File: src/rtl/tlk2711_rx_deframer.sv
// TLK2711 receive deframer: acquires sync on idle K-codes, strips SOF/EOF framing and
// packs 16-bit payload words into 64-bit beats with word-keep, last, error and length.
//   state | meaning
//   LOS   | no sync; counting consecutive idles
//   IDLE  | synced, between frames
//   FRAME | collecting payload words
//   DROP  | frame hit MAX_WORDS; discarding until EOF/IDLE/SOF
module tlk2711_rx_deframer #(
  parameter int SYNC_CNT   = 16,
  parameter int ERR_MAX    = 8,
  parameter int MAX_WORDS  = 4096,
  parameter int DLEN_WIDTH = 16
) (
  input  logic                  clk,
  input  logic                  rst,
  input  logic [15:0]           i_2711_rxd,
  input  logic                  i_2711_rkmsb,
  input  logic                  i_2711_rklsb,
  output logic [63:0]           o_data,
  output logic [3:0]            o_keep,
  output logic                  o_valid,
  output logic                  o_last,
  output logic                  o_err,
  output logic [DLEN_WIDTH-1:0] o_frame_len,
  output logic                  o_sync,
  output logic                  o_loss_irq,
  output logic [31:0]           o_frame_cnt,
  output logic [15:0]           o_code_err_cnt
);

  localparam int SCW = $clog2(SYNC_CNT + 1);
  localparam int ECW = $clog2(ERR_MAX + 1);
  localparam int WCW = ($clog2(MAX_WORDS + 1) > 2) ? $clog2(MAX_WORDS + 1) : 2;

  typedef enum logic [1:0] {ST_LOS, ST_IDLE, ST_FRAME, ST_DROP} state_t;

  state_t          r_state, w_state_nx;
  logic [15:0]     r_rxd;
  logic [1:0]      r_rk;
  logic [SCW-1:0]  r_sync_cnt, w_sync_nx, w_sync_inc;
  logic [ECW-1:0]  r_err_cnt, w_err_nx, w_err_inc;
  logic [WCW-1:0]  r_word_cnt, w_wc_nx, w_wc_inc;
  logic [63:0]     r_acc, w_acc_nx, w_acc_ins;
  logic [63:0]     r_pend, w_pend_nx;
  logic            r_pend_vld, w_pend_vld_nx;
  logic            r_tail, w_tail_nx;
  logic [31:0]     r_frame_cnt, w_fcnt_nx;
  logic [15:0]     r_code_err_cnt, w_cec_nx;

  logic                  r_b_vld, w_b_vld;
  logic [63:0]           r_b_data, w_b_data;
  logic [3:0]            r_b_keep, w_b_keep;
  logic                  r_b_last, w_b_last;
  logic                  r_b_err, w_b_err;
  logic [DLEN_WIDTH-1:0] r_b_len, w_b_len;

  logic w_idle, w_sof, w_eof, w_data, w_err, w_loss;
  logic w_do_flush, w_flush_err, w_flush_acc;
  logic [1:0] w_lane;

  function automatic logic [3:0] keep_of(input logic [1:0] n);
    case (n)
      2'd1:    keep_of = 4'b0001;
      2'd2:    keep_of = 4'b0011;
      2'd3:    keep_of = 4'b0111;
      default: keep_of = 4'b1111;
    endcase
  endfunction

  always_ff @(posedge clk or negedge rst) begin
    if (!rst) begin
      r_rxd <= '0;
      r_rk  <= '0;
    end else begin
      r_rxd <= i_2711_rxd;
      r_rk  <= {i_2711_rkmsb, i_2711_rklsb};
    end
  end

  assign w_idle = (r_rk == 2'b01) && (r_rxd == 16'hC5BC);
  assign w_sof  = (r_rk == 2'b11) && (r_rxd == 16'hFBFB);
  assign w_eof  = (r_rk == 2'b11) && (r_rxd == 16'hFDFD);
  assign w_data = (r_rk == 2'b00);
  assign w_err  = !(w_idle || w_sof || w_eof || w_data);

  assign w_sync_inc = r_sync_cnt + SCW'(1);
  assign w_err_inc  = r_err_cnt + ECW'(1);
  assign w_wc_inc   = r_word_cnt + WCW'(1);
  assign w_lane     = r_word_cnt[1:0];
  assign w_loss     = (r_state != ST_LOS) && w_err && (w_err_inc == ECW'(ERR_MAX));

  always_comb begin
    w_acc_ins = r_acc;
    w_acc_ins[{w_lane, 4'b0000} +: 16] = r_rxd;
  end

  always_comb begin
    w_state_nx    = r_state;
    w_sync_nx     = r_sync_cnt;
    w_err_nx      = r_err_cnt;
    w_wc_nx       = r_word_cnt;
    w_acc_nx      = r_acc;
    w_pend_nx     = r_pend;
    w_pend_vld_nx = r_pend_vld;
    w_tail_nx     = r_tail;
    w_fcnt_nx     = r_frame_cnt;
    w_cec_nx      = r_code_err_cnt;
    w_b_vld       = 1'b0;
    w_b_data      = '0;
    w_b_keep      = '0;
    w_b_last      = 1'b0;
    w_b_err       = 1'b0;
    w_b_len       = '0;
    w_do_flush    = 1'b0;
    w_flush_err   = 1'b1;
    w_flush_acc   = 1'b1;

    if (r_state != ST_LOS && w_err) begin
      w_err_nx = w_err_inc;
      if (r_code_err_cnt != 16'hFFFF) w_cec_nx = r_code_err_cnt + 16'd1;
    end

    case (r_state)
      ST_LOS: begin
        if (w_idle) begin
          if (w_sync_inc == SCW'(SYNC_CNT)) begin
            w_state_nx = ST_IDLE;
            w_sync_nx  = '0;
            w_err_nx   = '0;
          end else begin
            w_sync_nx = w_sync_inc;
          end
        end else begin
          w_sync_nx = '0;
        end
      end
      ST_IDLE: begin
        if (w_sof) begin
          w_state_nx    = ST_FRAME;
          w_wc_nx       = '0;
          w_acc_nx      = '0;
          w_pend_vld_nx = 1'b0;
        end
      end
      ST_FRAME: begin
        if (w_data) begin
          w_b_vld  = r_pend_vld;
          w_b_data = r_pend;
          w_b_keep = 4'b1111;
          w_wc_nx  = w_wc_inc;
          if (w_lane == 2'd3) begin
            w_pend_nx     = w_acc_ins;
            w_pend_vld_nx = 1'b1;
            w_acc_nx      = '0;
          end else begin
            w_acc_nx      = w_acc_ins;
            w_pend_vld_nx = 1'b0;
          end
          if (w_wc_inc == WCW'(MAX_WORDS)) begin
            w_state_nx = ST_DROP;
            // A held group goes out now; the lone final word follows next cycle from DROP.
            if (r_pend_vld) begin
              w_tail_nx = 1'b1;
            end else begin
              w_b_vld       = 1'b1;
              w_b_data      = w_acc_ins;
              w_b_keep      = keep_of(w_wc_inc[1:0]);
              w_b_last      = 1'b1;
              w_b_err       = 1'b1;
              w_b_len       = DLEN_WIDTH'(w_wc_inc);
              w_pend_vld_nx = 1'b0;
              w_acc_nx      = '0;
            end
          end
        end else begin
          w_do_flush  = 1'b1;
          w_flush_err = !w_eof;
          if (w_eof) w_fcnt_nx = r_frame_cnt + 32'd1;
          if (w_sof) w_wc_nx = '0;
          else       w_state_nx = ST_IDLE;
        end
      end
      ST_DROP: begin
        if (w_eof || w_idle) begin
          w_state_nx = ST_IDLE;
        end else if (w_sof) begin
          w_state_nx = ST_FRAME;
          w_wc_nx    = '0;
        end
        w_do_flush = r_tail;
        w_tail_nx  = 1'b0;
      end
      default: w_state_nx = ST_LOS;
    endcase

    // Loss keeps only a complete held beat; the partial group is thrown away.
    if (w_loss) begin
      w_state_nx  = ST_LOS;
      w_flush_acc = r_tail;
    end

    if (w_do_flush) begin
      w_b_vld  = r_pend_vld;
      w_b_data = r_pend;
      w_b_keep = 4'b1111;
      w_b_last = 1'b1;
      w_b_err  = w_flush_err;
      w_b_len  = DLEN_WIDTH'(r_word_cnt);
      if (!r_pend_vld && w_flush_acc && w_lane != 2'd0) begin
        w_b_vld  = 1'b1;
        w_b_data = r_acc;
        w_b_keep = keep_of(w_lane);
      end
      w_pend_vld_nx = 1'b0;
      w_acc_nx      = '0;
    end
  end

  always_ff @(posedge clk or negedge rst) begin
    if (!rst) begin
      r_state        <= ST_LOS;
      r_sync_cnt     <= '0;
      r_err_cnt      <= '0;
      r_word_cnt     <= '0;
      r_acc          <= '0;
      r_pend         <= '0;
      r_pend_vld     <= 1'b0;
      r_tail         <= 1'b0;
      r_frame_cnt    <= '0;
      r_code_err_cnt <= '0;
      r_b_vld        <= 1'b0;
      r_b_data       <= '0;
      r_b_keep       <= '0;
      r_b_last       <= 1'b0;
      r_b_err        <= 1'b0;
      r_b_len        <= '0;
    end else begin
      r_state        <= w_state_nx;
      r_sync_cnt     <= w_sync_nx;
      r_err_cnt      <= w_err_nx;
      r_word_cnt     <= w_wc_nx;
      r_acc          <= w_acc_nx;
      r_pend         <= w_pend_nx;
      r_pend_vld     <= w_pend_vld_nx;
      r_tail         <= w_tail_nx;
      r_frame_cnt    <= w_fcnt_nx;
      r_code_err_cnt <= w_cec_nx;
      r_b_vld        <= w_b_vld;
      r_b_data       <= w_b_data;
      r_b_keep       <= w_b_keep;
      r_b_last       <= w_b_last;
      r_b_err        <= w_b_err;
      r_b_len        <= w_b_len;
    end
  end

  always_ff @(posedge clk or negedge rst) begin
    if (!rst) begin
      o_valid        <= 1'b0;
      o_data         <= '0;
      o_keep         <= '0;
      o_last         <= 1'b0;
      o_err          <= 1'b0;
      o_frame_len    <= '0;
      o_sync         <= 1'b0;
      o_loss_irq     <= 1'b0;
      o_frame_cnt    <= '0;
      o_code_err_cnt <= '0;
    end else begin
      o_valid <= r_b_vld;
      if (r_b_vld) begin
        o_data <= r_b_data;
        o_keep <= r_b_keep;
        o_last <= r_b_last;
        o_err  <= r_b_err;
        if (r_b_last) o_frame_len <= r_b_len;
      end
      o_sync         <= (r_state != ST_LOS);
      o_loss_irq     <= o_sync && (r_state == ST_LOS);
      o_frame_cnt    <= r_frame_cnt;
      o_code_err_cnt <= r_code_err_cnt;
    end
  end

endmodule

File: config.mk
export PLATFORM = ihp-sg13g2
export DESIGN_NAME = tlk2711_rx_deframer
export DESIGN_NICKNAME = d
export VERILOG_FILES = /design/src/rtl/tlk2711_rx_deframer.sv
export SDC_FILE = /design/constraint.sdc
export NUM_CORES = 1
export LEC_CHECK = 0
export CORE_MARGIN = 20
export CORE_UTILIZATION = 62
export CTS_BUF_LIST = sg13g2_buf_8
export DETAILED_ROUTE_END_ITERATION = 16
export DONT_BUFFER_PORTS = 1
export MAX_ROUTING_LAYER = Metal4
export PLACE_DENSITY_LB_ADDON = 0.08
export SYNTH_ARGS = -nofsm -noshare
export SYNTH_HDL_FRONTEND = slang
export SYNTH_SLANG_ARGS = --single-unit
File: constraint.sdc
create_clock -name clk -period 1.99 [get_ports clk]
set_input_delay 0.0995 -clock clk [delete_from_list [all_inputs] [get_ports clk]]
set_output_delay 0.0995 -clock clk [all_outputs]
set_load 0.01 [all_outputs]
* Yosys cells after proc, flatten, opt, wreduce, memory -nomap -nowiden
Cells that the tools add are included.
W data, S select, Z words.
** Storage, ports and cells
- Bits in registers :: 444
- Input bits :: 20
- Output and inout port bits :: 137
- Logic and storage cells :: 168
** Operators by class
- Add/sub/neg operators :: 6
- Eq/ne operators :: 28
- Shift-type cells :: 2
- Mux-type cells :: 73
- Bitwise logic cells :: 1
- Reduce and logical (&&, ||, !) cells :: 30
** Operator list (count)
- $mux W64 :: 12
- $pmux W64 S2 :: 1
- $mux W13 :: 7
- $bwmux W64 :: 1
- $shift A16 B8 Y64 const A :: 1
- $shiftx A16 B8 Y64 :: 1
- $eq A16 B16 Y1 const B :: 3
- $mux W4 :: 10
- $pmux W13 S3 :: 1
- $add A32 B1 Y32 const B :: 1
- $mux W1 :: 24
- $pmux W4 S3 :: 2
- $add A16 B1 Y16 const B :: 1
- $mux W16 :: 1
- $mux W2 :: 8
- $ne A16 B16 Y1 const B :: 1
- $eq A2 B2 Y1 const B :: 7
- $add A13 B1 Y13 const B :: 1
- $eq A13 B13 Y1 const B :: 1
- $ne A3 B3 Y1 const B :: 4
- $mux W5 :: 2
- $reduce_and A3 Y1 :: 3
- $eq A2 B1 Y1 const B :: 4
- $logic_and A1 B1 Y1 :: 8
- 17 further kinds :: 35

* Longest topological paths before layout
Gate-level depths: netlist of run 1.
- Word-level depth :: 13
- Gate-level depth with buffers :: 11
- Depth with buffers taken out :: 7

* Worst setup path after synthesis of run 1
OpenSTA, ideal clock, no wires.
- Path kind :: flip-flop to flip-flop
- Start :: register r_rxd[7]
- End :: register r_frame_cnt[30]
- Setup time :: 0.122 ns
- Arrival :: 1.320 ns
- Required time :: 1.868 ns
- Setup slack :: 0.548 ns
- Stages on the path, launching flop included :: 9
- Path buffers :: 2
- Period minus slack after synthesis :: 1.442 ns
- Path through :: dfrbpq_1 > and4_1 > nand4_1 > buf_2 > nor4_2 > and4_1 > buf_8 > nand4_1 > xnor2_1
** On the way
- Longest elaborated chain between the ends :: 3
** Ends and longest elaborated chain
- start: declaration :: RTL line 38 : logic [15:0] r_rxd;
- start signal: assignment :: RTL line 75 : r_rxd <= i_2711_rxd;
- $eq A16 B16 Y1 :: RTL line 82 : assign w_eof = (r_rk == 2'b11) && (r_rxd == 16'hFDFD);
- $logic_and A1 B1 Y1 :: RTL line 82
- $reduce_and A3 Y1 (no source line)
- end signal: assignment :: RTL line 246 : r_frame_cnt <= w_fcnt_nx;
- end: declaration :: RTL line 47 : logic [31:0] r_frame_cnt, w_fcnt_nx;
No other way between the ends.
A chain may end at the register's enable or synchronous reset.

* Final worst setup path of run 1
- Start :: register r_rxd[0]
- End :: register r_frame_cnt[23]
The elaborated chain is that of the path after synthesis.

==> results of run 1 <==
through the flow:
| stage | util (%) | hold WS [ps] | power (mW) |
|---|---|---|---|
| 4_1_cts | 67.13 | 119.4 | 16.45 |
| 2_1_floorplan | - | 131.7 | 12.07 |
| 3_5_place_dp | 63.39 | 132.3 | 12.07 |
| 3_3_place_gp | 63.39 | 132.7 | 12.07 |
| 5_1_grt | 67.15 | 80.42 | 16.78 |
| 6_report | 67.15 | -59.84 | 16.41 |
final cells by class:
class / instances / share of cell area [%]
Sequential cell: 438 / 65.02
Clock inverter: 1 / 0.02199
Tie cell: 3 / 0.06598
Timing Repair Buffer: 124 / 3.327
Multi-Input combinational cell: 725 / 25.60
Clock buffer: 65 / 4.646
Inverter: 79 / 1.320
layer usage:
layer | up-vias | share of wire (%) | global-route usage (%) | wire (um)
Metal2 | 4428 | 51 | 21.36 | 24580
Metal3 | 129 | 47 | 15.03 | 22490
Metal1 | 5037 | - | - | -
Metal5 | - | 0 | - | 0
Metal4 | 0 | 1.9 | 0 | 907
power groups by stage:
stage / clock [mW] / combinational, mW / sequential, mW
finish: 4.42 / 0.0618 / 11.9
global route: 4.78 / 0.0669 / 11.9
CTS: 4.47 / 0.0618 / 11.9
detailed placement: 0 / 0.0352 / 12.0
global placement: 0 / 0.0346 / 12.0
floorplan: 0 / 0.0307 / 12.0
cells in the mapped netlist, drive strengths merged:
cell type,count,area share (%)
dfrbpq,438,69
mux2,149,8.7
nand2,107,2.5
o21ai,86,2.5
buf,85,2.9
inv,79,1.4
a21o,71,2.9
a21oi,61,1.8
and2,42,1.2
xnor2,40,1.9
nor2,36,0.85
nand3,26,0.76
nand4,24,0.84
nor3,16,0.51
xor2,13,0.60
nand2b,10,0.29
and3,9,0.37
nor2b,9,0.27
and4,8,0.38
or2,6,0.17
nor4,4,0.21
a221oi,2,0.093
a22oi,2,0.069
or4,2,0.093
nand3b,1,0.041
or3,1,0.041
tielo,1,0.023
registers in the layout (all words and copies together) (netlist names), 13 cells and up:
name	cells
r_pend	64
r_word_cnt	13
o_frame_len	13
o_code_err_cnt	16
r_code_err_cnt	16
r_b_data	64
r_frame_cnt	32
r_b_len	13
r_rxd	16
r_acc	64
o_data	64
o_frame_cnt	32
kinds of logic (layout without fill, tap and decap cells):
family,after synthesis,count (layout)
DFF,438,438
and+or+nand+nor,301,301
AOI/OAI and AO/OA,222,222
buffers and inverters,164,269
muxes,149,149
xor gates and xnor gates,53,53
other,1,3
timing repair:
action                     4_1_cts  5_1_grt
setup endpoints to repair        0       26
hold buffers                    18        0
hold endpoints to repair        18        0
setup buffers                    0        1
gates resized for setup          0        0
worst paths after layout:
check,start,to
worst max-delay path,r_rxd[0]$_DFF_PN0_,r_frame_cnt[23]$_DFFE_PN0P_
worst min-delay path,rst,o_frame_cnt[22]$_DFF_PN0_
worst max register to register,r_rxd[0]$_DFF_PN0_,r_frame_cnt[23]$_DFFE_PN0P_
worst min register to register,r_frame_cnt[26]$_DFFE_PN0P_,o_frame_cnt[26]$_DFF_PN0_
max in group asynchronous,rst,r_pend[33]$_DFFE_PN0P_
min in group clk,i_2711_rxd[3],r_rxd[3]$_DFF_PN0_
worst max-delay path: stages (launching register included):
cell and delay (ps):
dfrbpq_1 270, and4_2 240, nand3_1 220, nor4_2 270, and4_1 290, buf_1 170, nand3_1 120, xnor2_1 100
==> flow_summary.json, run 1 <==
{
  "synth_comb_area_leader": "multiplexers",
  "cp-end-kind": "flop",
  "min_path_type": "in2async",
  "grt_usage_pct": 12.37,
  "fanout_violations": 0,
  "power_density_nw_per_um2": 497.1,
  "grt_max_degree": 439,
  "core_area_um2": 49140,
  "via_per_inst": 6.686,
  "final_hold_viol_count": 11,
  "ioPinCount": 157,
  "design_area_um2": 33000,
  "p_seq_share_pct": 72.7,
  "mostFrequentLayoutCell": "dfrbpq_1",
  "n_tap_cell": 0,
  "p_clk_share_pct": 26.9,
  "grt_pass1_wl_um": 73590,
  "syn_inst": 1328,
  "clock.fmax_ghz": 0.5506,
  "clock_sinks": 438,
  "crit_path_max_fanout": 7,
  "synth_compound_area_share_pct": 7.388,
  "setup_viol": 0,
  "antenna_found_initial": 0,
  "final_cells": 1435,
  "placed_area_um2": 31160,
  "antenna_cells": 0,
  "first_pass_iters": 5,
  "relSlewSlack_pct": 47.64,
  "clkTransAtPathRegs_ps": 30,
  "drive_gt1_share_pct": 6.272,
  "fin_worst_skew_ps": 10.45,
  "drt-wirelength-per-cell_um": 33.43,
  "cell_internal_pwr_mw": 14.35,
  "switching_share_pct": 12.55,
  "dp_hpwl_um": 32980,
  "synth_xor_area_share_pct": 2.463,
  "ys_ff_latch": 438,
  "drt_iter0_drc": 508,
  "required_ps": 2170,
  "fin_crit_ps": 1816,
  "drtAntennaViolNets": 0,
  "synthSimpleGateAreaFrac_pct": 8.533,
  "wl_um": 47970,
  "synthMuxAreaShare_pct": 8.655,
  "fin_ws_ps": 173.8,
  "io_buffers": 0,
  "maxCapViolCount": 0,
  "final_cell_mix": "dfrbpq_1, mux2_1, nand2_1",
  "p_comb_share_pct": 0.4,
  "multi_input_area_um2": 8446,
  "ir_worst_vdd_uv": 9619,
  "status": "finished with violations",
  "area.sequential_um2": 21460,
  "worstMarginPinSlew_ps": 1313,
  "worst_setup_path_start_kind": "flop",
  "syn_to_final_growth_pct": 5.640,
  "drc": 0,
  "dpl_worst_slack_ps": 152.7,
  "cts_tree": "built",
  "ff2ff_path_depth": 7,
  "die_h_um": 264.5,
  "finalWeightedCongestion": 0.6368,
  "start_util_pct": 63.56,
  "fp.dieArea_um2": 69940,
  "arrival_ps": 1990,
  "holdWs_ps": -59.84,
  "place_inst": 1350,
  "die_w_um": 264.5,
  "syn_area_per_cell_um2": 23.52,
  "synth.distinct_cells": 38,
  "worstSkewPairLatency_ps": 300,
  "synth_seq_area_share_pct": 68.69,
  "cts_root_buffer": "buf_8",
  "switchingPower_mw": 2.058,
  "fin_setup_tns_ps": 0,
  "rows": 58,
  "netlist_area_um2": 31240,
  "final_nets": 1455,
  "vias": 9594,
  "r2r_setup_slack_ps": 170,
  "fin_crit_sh_pct": 91.27,
  "crit_type": "reg2reg",
  "htree_levels": 3,
  "drv_slew": 0,
  "fillers": 2080,
  "rsz0062_at_grt": "false",
  "p_leak_nw": 1218,
  "grt_pass1_vias": 10340,
  "grt_remaining_overflow": 0,
  "ys_warn_count": 1,
  "cts_inserted_buffers": 64,
  "cts_max_path_buffers": 3,
  "failed_checks": "hold timing"
}
(Power assumes the default switching activity.)
==> inputs of run 2 (changes only) <==
--- a/config.mk
+++ b/config.mk
@@ -10,6 +10,7 @@
 export CTS_BUF_LIST = sg13g2_buf_8
 export DETAILED_ROUTE_END_ITERATION = 16
 export DONT_BUFFER_PORTS = 1
+export GPL_TIMING_DRIVEN = 0
 export MAX_ROUTING_LAYER = Metal4
 export PLACE_DENSITY_LB_ADDON = 0.08
 export SYNTH_ARGS = -nofsm -noshare
==> flow_summary.json, run 2 (synthesized netlist as in run 1, its figures left out) <==
{
  "crit_type": "reg2reg",
  "fin_setup_tns_ps": 0,
  "clkTransAtPathRegs_ps": 30,
  "p_clk_share_pct": 26.9,
  "p_comb_share_pct": 0.4,
  "htree_levels": 3,
  "status": "finished with violations",
  "syn_to_final_growth_pct": 7.719,
  "fanout_violations": 0,
  "worst_path_most_repeated_cell": "buf_4",
  "fin_worst_skew_ps": 7.092,
  "grt_usage_pct": 12.63,
  "vias": 9772,
  "arrival_ps": 2050,
  "crit_buf_inv": 8,
  "crit_chain": "buf_4 -> buf_2 -> nor2_1 -> buf_4 -> inv_4 -> nand2_2 -> or4_1 -> o21ai_1 -> and2_1 -> buf_4 -> buf_4 -> buf_2 -> buf_2 -> a21o_1",
  "grtUsagemetal3_pct": 15.18,
  "busiest_layer": "Metal2",
  "worstSkewPairLatency_ps": 300,
  "clock_sinks": 438,
  "crit_family": "buffers and inverters",
  "final_cell_mix": "dfrbpq_1, mux2_1, nand2_1",
  "final_nets": 1494,
  "fillers": 2023,
  "p_leak_nw": 1198,
  "cts_tree": "built",
  "first_pass_iters": 4,
  "grt_pass1_vias": 10400,
  "ioPinCount": 157,
  "switching_share_pct": 12.61,
  "drv_slew": 0,
  "worstMarginPinSlew_ps": 453.8,
  "fp.dieArea_um2": 69940,
  "failed_checks": "hold timing",
  "ir_worst_vdd_uv": 8952,
  "drc": 0,
  "p_seq_share_pct": 72.6,
  "final_core_util_pct": 68.47,
  "place_inst": 1379,
  "rows": 58,
  "n_tap_cell": 0,
  "wl_um": 49720,
  "setup_viol": 0,
  "min_path_type": "in2async",
  "worst_setup_path_start_kind": "flop",
  "rsz0062_at_grt": "false",
  "total_power_mw": 16.42,
  "clock.fmax_ghz": 0.5336,
  "antenna_found_initial": 0,
  "final_cells": 1474,
  "fin_crit_ps": 1874,
  "cp_slowest_cell": "or4_1",
  "drt-wirelength-per-cell_um": 33.73,
  "holdWs_ps": -47.01,
  "fin_crit_sh_pct": 94.17,
  "drive_gt1_share_pct": 10.52,
  "final_hold_viol_count": 6,
  "finalWeightedCongestion": 0.6381,
  "relSlewSlack_pct": 81.90,
  "via_per_inst": 6.630,
  "required_ps": 2170,
  "power_density_nw_per_um2": 488.0,
  "cpPeakStageDelay_ps": 220,
  "mostFrequentLayoutCell": "dfrbpq_1",
  "cp-end-kind": "flop",
  "grt_pass1_wl_um": 74610,
  "grt_remaining_overflow": 0,
  "grt_max_degree": 439,
  "grt_use_metal4_pct": 0.1678,
  "core_area_um2": 49140,
  "dp_hpwl_um": 33720,
  "cts_inserted_buffers": 64,
  "maxCapViolCount": 0,
  "start_util_pct": 63.56,
  "switchingPower_mw": 2.071,
  "drtAntennaViolNets": 0,
  "drt_iter0_drc": 590,
  "cell_internal_pwr_mw": 14.35,
  "antenna_cells": 0,
  "cts_root_buffer": "buf_8",
  "die_h_um": 264.5,
  "grt_util_metal2_pct": 21.87,
  "die_w_um": 264.5,
  "io_buffers": 0,
  "crit_path_max_fanout": 8,
  "cts_max_path_buffers": 3
}
## run 2: worst paths after layout
path | start | endpoint | cells after the start | slack, ps
worst max register to register | r_state[1]$_DFFE_PN0P_ | r_b_data[51]$_DFF_PN0_ | 14 | 120
worst max-delay path | r_state[1]$_DFFE_PN0P_ | r_b_data[51]$_DFF_PN0_ | 14 | 120
worst min-delay path | rst | r_frame_cnt[19]$_DFFE_PN0P_ | 0 | -50
worst min register to register | r_frame_cnt[5]$_DFFE_PN0P_ | o_frame_cnt[5]$_DFF_PN0_ | 0 | 200
max in group asynchronous | rst | r_b_data[7]$_DFF_PN0_ | 0 | 1710
min in group clk | i_2711_rxd[8] | r_rxd[8]$_DFF_PN0_ | 1 | 190
## run 2: timing repair
item / CTS / global route
endpoints found under the setup margin: 68 / 82
setup buffers: 1 / 9
pin swaps: 1 / 2
resized for setup: 21 / 15
endpoints found under the hold margin: 18 / 0
hold buffers: 18 / 0
## run 2: stage by stage
stage / area, um^2 / setup WS, ps
finish: 33650 / 116.0
global route: 33650 / 9.052
CTS: 33500 / 17.15
detailed placement: 31610 / -205.8
global placement: 31250 / 137.7
floorplan: 31250 / 547.5
## run 2: area by class of cell
type | count | area, um^2 | share of cell area [%]
timing repair buffer | 78 | 827.4 | 2.459
clock inverter | 1 | 7.258 | 0.02157
multi-input combinational | 725 | 8461 | 25.14
buffer | 85 | 892.7 | 2.653
clock buffer | 65 | 1533 | 4.556
tie | 3 | 21.77 | 0.06471
sequential | 438 | 21470 | 63.81
inverter | 79 | 435.5 | 1.294
## run 2: per-layer routing
metal	wire length (um)	part of all wire [%]
Metal3	22790	46
Metal5	0	0
Metal2	25790	52
Metal4	1148	2.3
## run 2: power groups by stage
stage	registers, mW	logic (mW)	clock network, mW
final	11.9	0.0722	4.42
after global routing	11.9	0.0782	4.78
after CTS	11.9	0.0725	4.47
after detailed placement	12.0	0.0493	0
after global placement	12.0	0.0489	0
after floorplan	12.0	0.0307	0
## run 2: worst register-to-register path: stages, from the launching register on
cell and delay [ps]:
dfrbpq_1 170, buf_4 90, buf_2 120, nor2_1 50, buf_4 100, inv_4 60, nand2_2 90, or4_1 220
o21ai_1 100, and2_1 100, buf_4 110, buf_4 140, buf_2 120, buf_2 130, a21o_1 140
==> inputs of run 3 (changes only) <==
--- a/config.mk
+++ b/config.mk
@@ -6,7 +6,7 @@
 export NUM_CORES = 1
 export LEC_CHECK = 0
 export CORE_MARGIN = 20
-export CORE_UTILIZATION = 62
+export CORE_UTILIZATION = 56
 export CTS_BUF_LIST = sg13g2_buf_8
 export DETAILED_ROUTE_END_ITERATION = 16
 export DONT_BUFFER_PORTS = 1
==> constraint.sdc (replaced) <==
create_clock -name clk -period 1.5 [get_ports clk]
set_input_delay 0.075 -clock clk [delete_from_list [all_inputs] [get_ports clk]]
set_output_delay 0.075 -clock clk [all_outputs]
set_load 0.01 [all_outputs]
==> flow_summary.json, run 3 (synthesized netlist as in run 1, its figures left out) <==
{
  "cts_root_buffer": "buf_8",
  "fin_worst_skew_ps": 10.32,
  "grt_max_degree": 439,
  "drt-wirelength-per-cell_um": 34.91,
  "first_pass_iters": 5,
  "holdWs_ps": -68.58,
  "die_w_um": 276.2,
  "final_cell_mix": "dfrbpq_1, mux2_1, buf_8",
  "cts_inserted_buffers": 64,
  "grt_use_metal4_pct": 0.3592,
  "final_hold_viol_count": 112,
  "p_leak_nw": 1415,
  "busiest_layer": "Metal2",
  "vias": 10170,
  "die_h_um": 276.2,
  "required_ps": 1680,
  "cts_tree": "built",
  "relSlewSlack_pct": 71.18,
  "ioPinCount": 157,
  "syn_to_final_growth_pct": 16.05,
  "finalWeightedCongestion": 0.6365,
  "ir_worst_vdd_uv": 8821,
  "grt_remaining_overflow": 0,
  "clock.fmax_ghz": 0.5978,
  "fin_crit_sh_pct": 111.5,
  "mostFrequentLayoutCell": "dfrbpq_1",
  "setup_viol": 78,
  "drtAntennaViolNets": 0,
  "drv_slew": 0,
  "grtUsagemetal3_pct": 14.55,
  "fin_crit_ps": 1673,
  "arrival_ps": 1850,
  "worstSkewPairLatency_ps": 310,
  "worstMarginPinSlew_ps": 722.5,
  "dp_hpwl_um": 34190,
  "clkTransAtPathRegs_ps": 30,
  "grt_usage_pct": 12.44,
  "status": "finished with violations",
  "io_buffers": 0,
  "cp_slowest_cell": "dfrbpq_2",
  "grt_pass1_vias": 10670,
  "worst_setup_path_start_kind": "flop",
  "core_area_um2": 54340,
  "fp.dieArea_um2": 76270,
  "drc": 0,
  "wl_um": 54150,
  "power_density_nw_per_um2": 602.5,
  "failed_checks": "hold timing, setup timing",
  "grt_util_metal2_pct": 21.84,
  "antenna_cells": 0,
  "maxCapViolCount": 0,
  "min_path_type": "in2async",
  "final_nets": 1571,
  "rows": 61,
  "final_cells": 1551,
  "cpPeakStageDelay_ps": 190,
  "drive_gt1_share_pct": 19.47,
  "crit_path_max_fanout": 5,
  "fin_ws_ps": -172.8,
  "crit_chain": "buf_8 -> and4_2 -> nand4_1 -> a221oi_1 -> buf_2 -> o21ai_1 -> buf_4 -> buf_16 -> buf_16 -> buf_2 -> o21ai_1 -> a21o_1",
  "via_per_inst": 6.559,
  "drt_iter0_drc": 586,
  "cts_max_path_buffers": 3,
  "start_util_pct": 57.48,
  "rsz0062_at_grt": "true",
  "crit_type": "reg2reg",
  "grt_pass1_wl_um": 79860,
  "htree_levels": 3,
  "cp-end-kind": "flop",
  "fanout_violations": 0,
  "clock_sinks": 438,
  "place_inst": 1380,
  "n_tap_cell": 0,
  "antenna_found_initial": 0
}
-- run 3: final timing paths --
path	startpoint	to	slack, ps	cells after the start
setup reg to reg	r_rxd[6]$_DFF_PN0_	r_b_data[55]$_DFF_PN0_	-170	12
hold reg to reg	r_frame_cnt[5]$_DFFE_PN0P_	o_frame_cnt[5]$_DFF_PN0_	200	0
setup / recovery	r_rxd[6]$_DFF_PN0_	r_b_data[55]$_DFF_PN0_	-170	12
max in group asynchronous	rst	r_word_cnt[12]$_DFFE_PN0P_	1060	0
min in group clk	i_2711_rxd[15]	r_rxd[15]$_DFF_PN0_	160	1
hold / removal	rst	r_frame_cnt[20]$_DFFE_PN0P_	-70	0
-- run 3: worst max-delay path: cells and delay by family (launching register included) --
kind                   cells  cell delay [ps]
and+or+nand+nor            2              340
buffers and inverters      6              540
AOI/OAI and AO/OA          4              490
DFF                        1              190
-- run 3: layout make-up --
type                    instances  area [um^2]
tie cells                       3        21.77
repair buffers                162         2582
flip-flops and latches        438        21480
plain buffers                  78         1314
inverters                      79        444.5
clock inverters                 1        7.258
multi-input cells             725         8863
fillers                      2317        18090
clock buffers                  65         1533
-- run 3: metal layers --
layer	wire, um	vias up	share of wire [%]
Metal4	1929	0	3.6
Metal5	0	-	0
Metal2	28150	4703	52
Metal3	24070	193	44
Metal1	-	5277	-
-- run 3: per-stage QoR --
stage | total power, mW | setup WS, ps | util [%] | TNS, ps | instance area [um^2]
finish | 21.84 | -172.8 | 66.71 | -8173 | 36250
global route | 22.37 | -239.0 | 66.71 | -21380 | 36250
CTS | 21.93 | -100.4 | 64.91 | -3501 | 35270
detailed placement | 16.05 | -769.4 | 58.18 | -90900 | 31610
global placement | 16.05 | -352.3 | 57.51 | -30220 | 31250
floorplan | 16.01 | 57.53 | - | 0 | 31250
-- run 3: what timing repair did --
item | 4_1_cts | 5_1_grt
gates cloned | 0 | 0
hold buffers | 18 | 1
endpoints found under the setup margin | 251 | 222
pin swaps | 66 | 35
resized for setup | 206 | 98
endpoints found under the hold margin | 18 | 1
setup buffers | 64 | 45
-- run 3: power by group --
group	switching, mW	internal (mW)	total [mW]
sequential	0.0149	15.8	15.8
combinational	0.0676	0.0669	0.135
clock	2.70	3.19	5.89
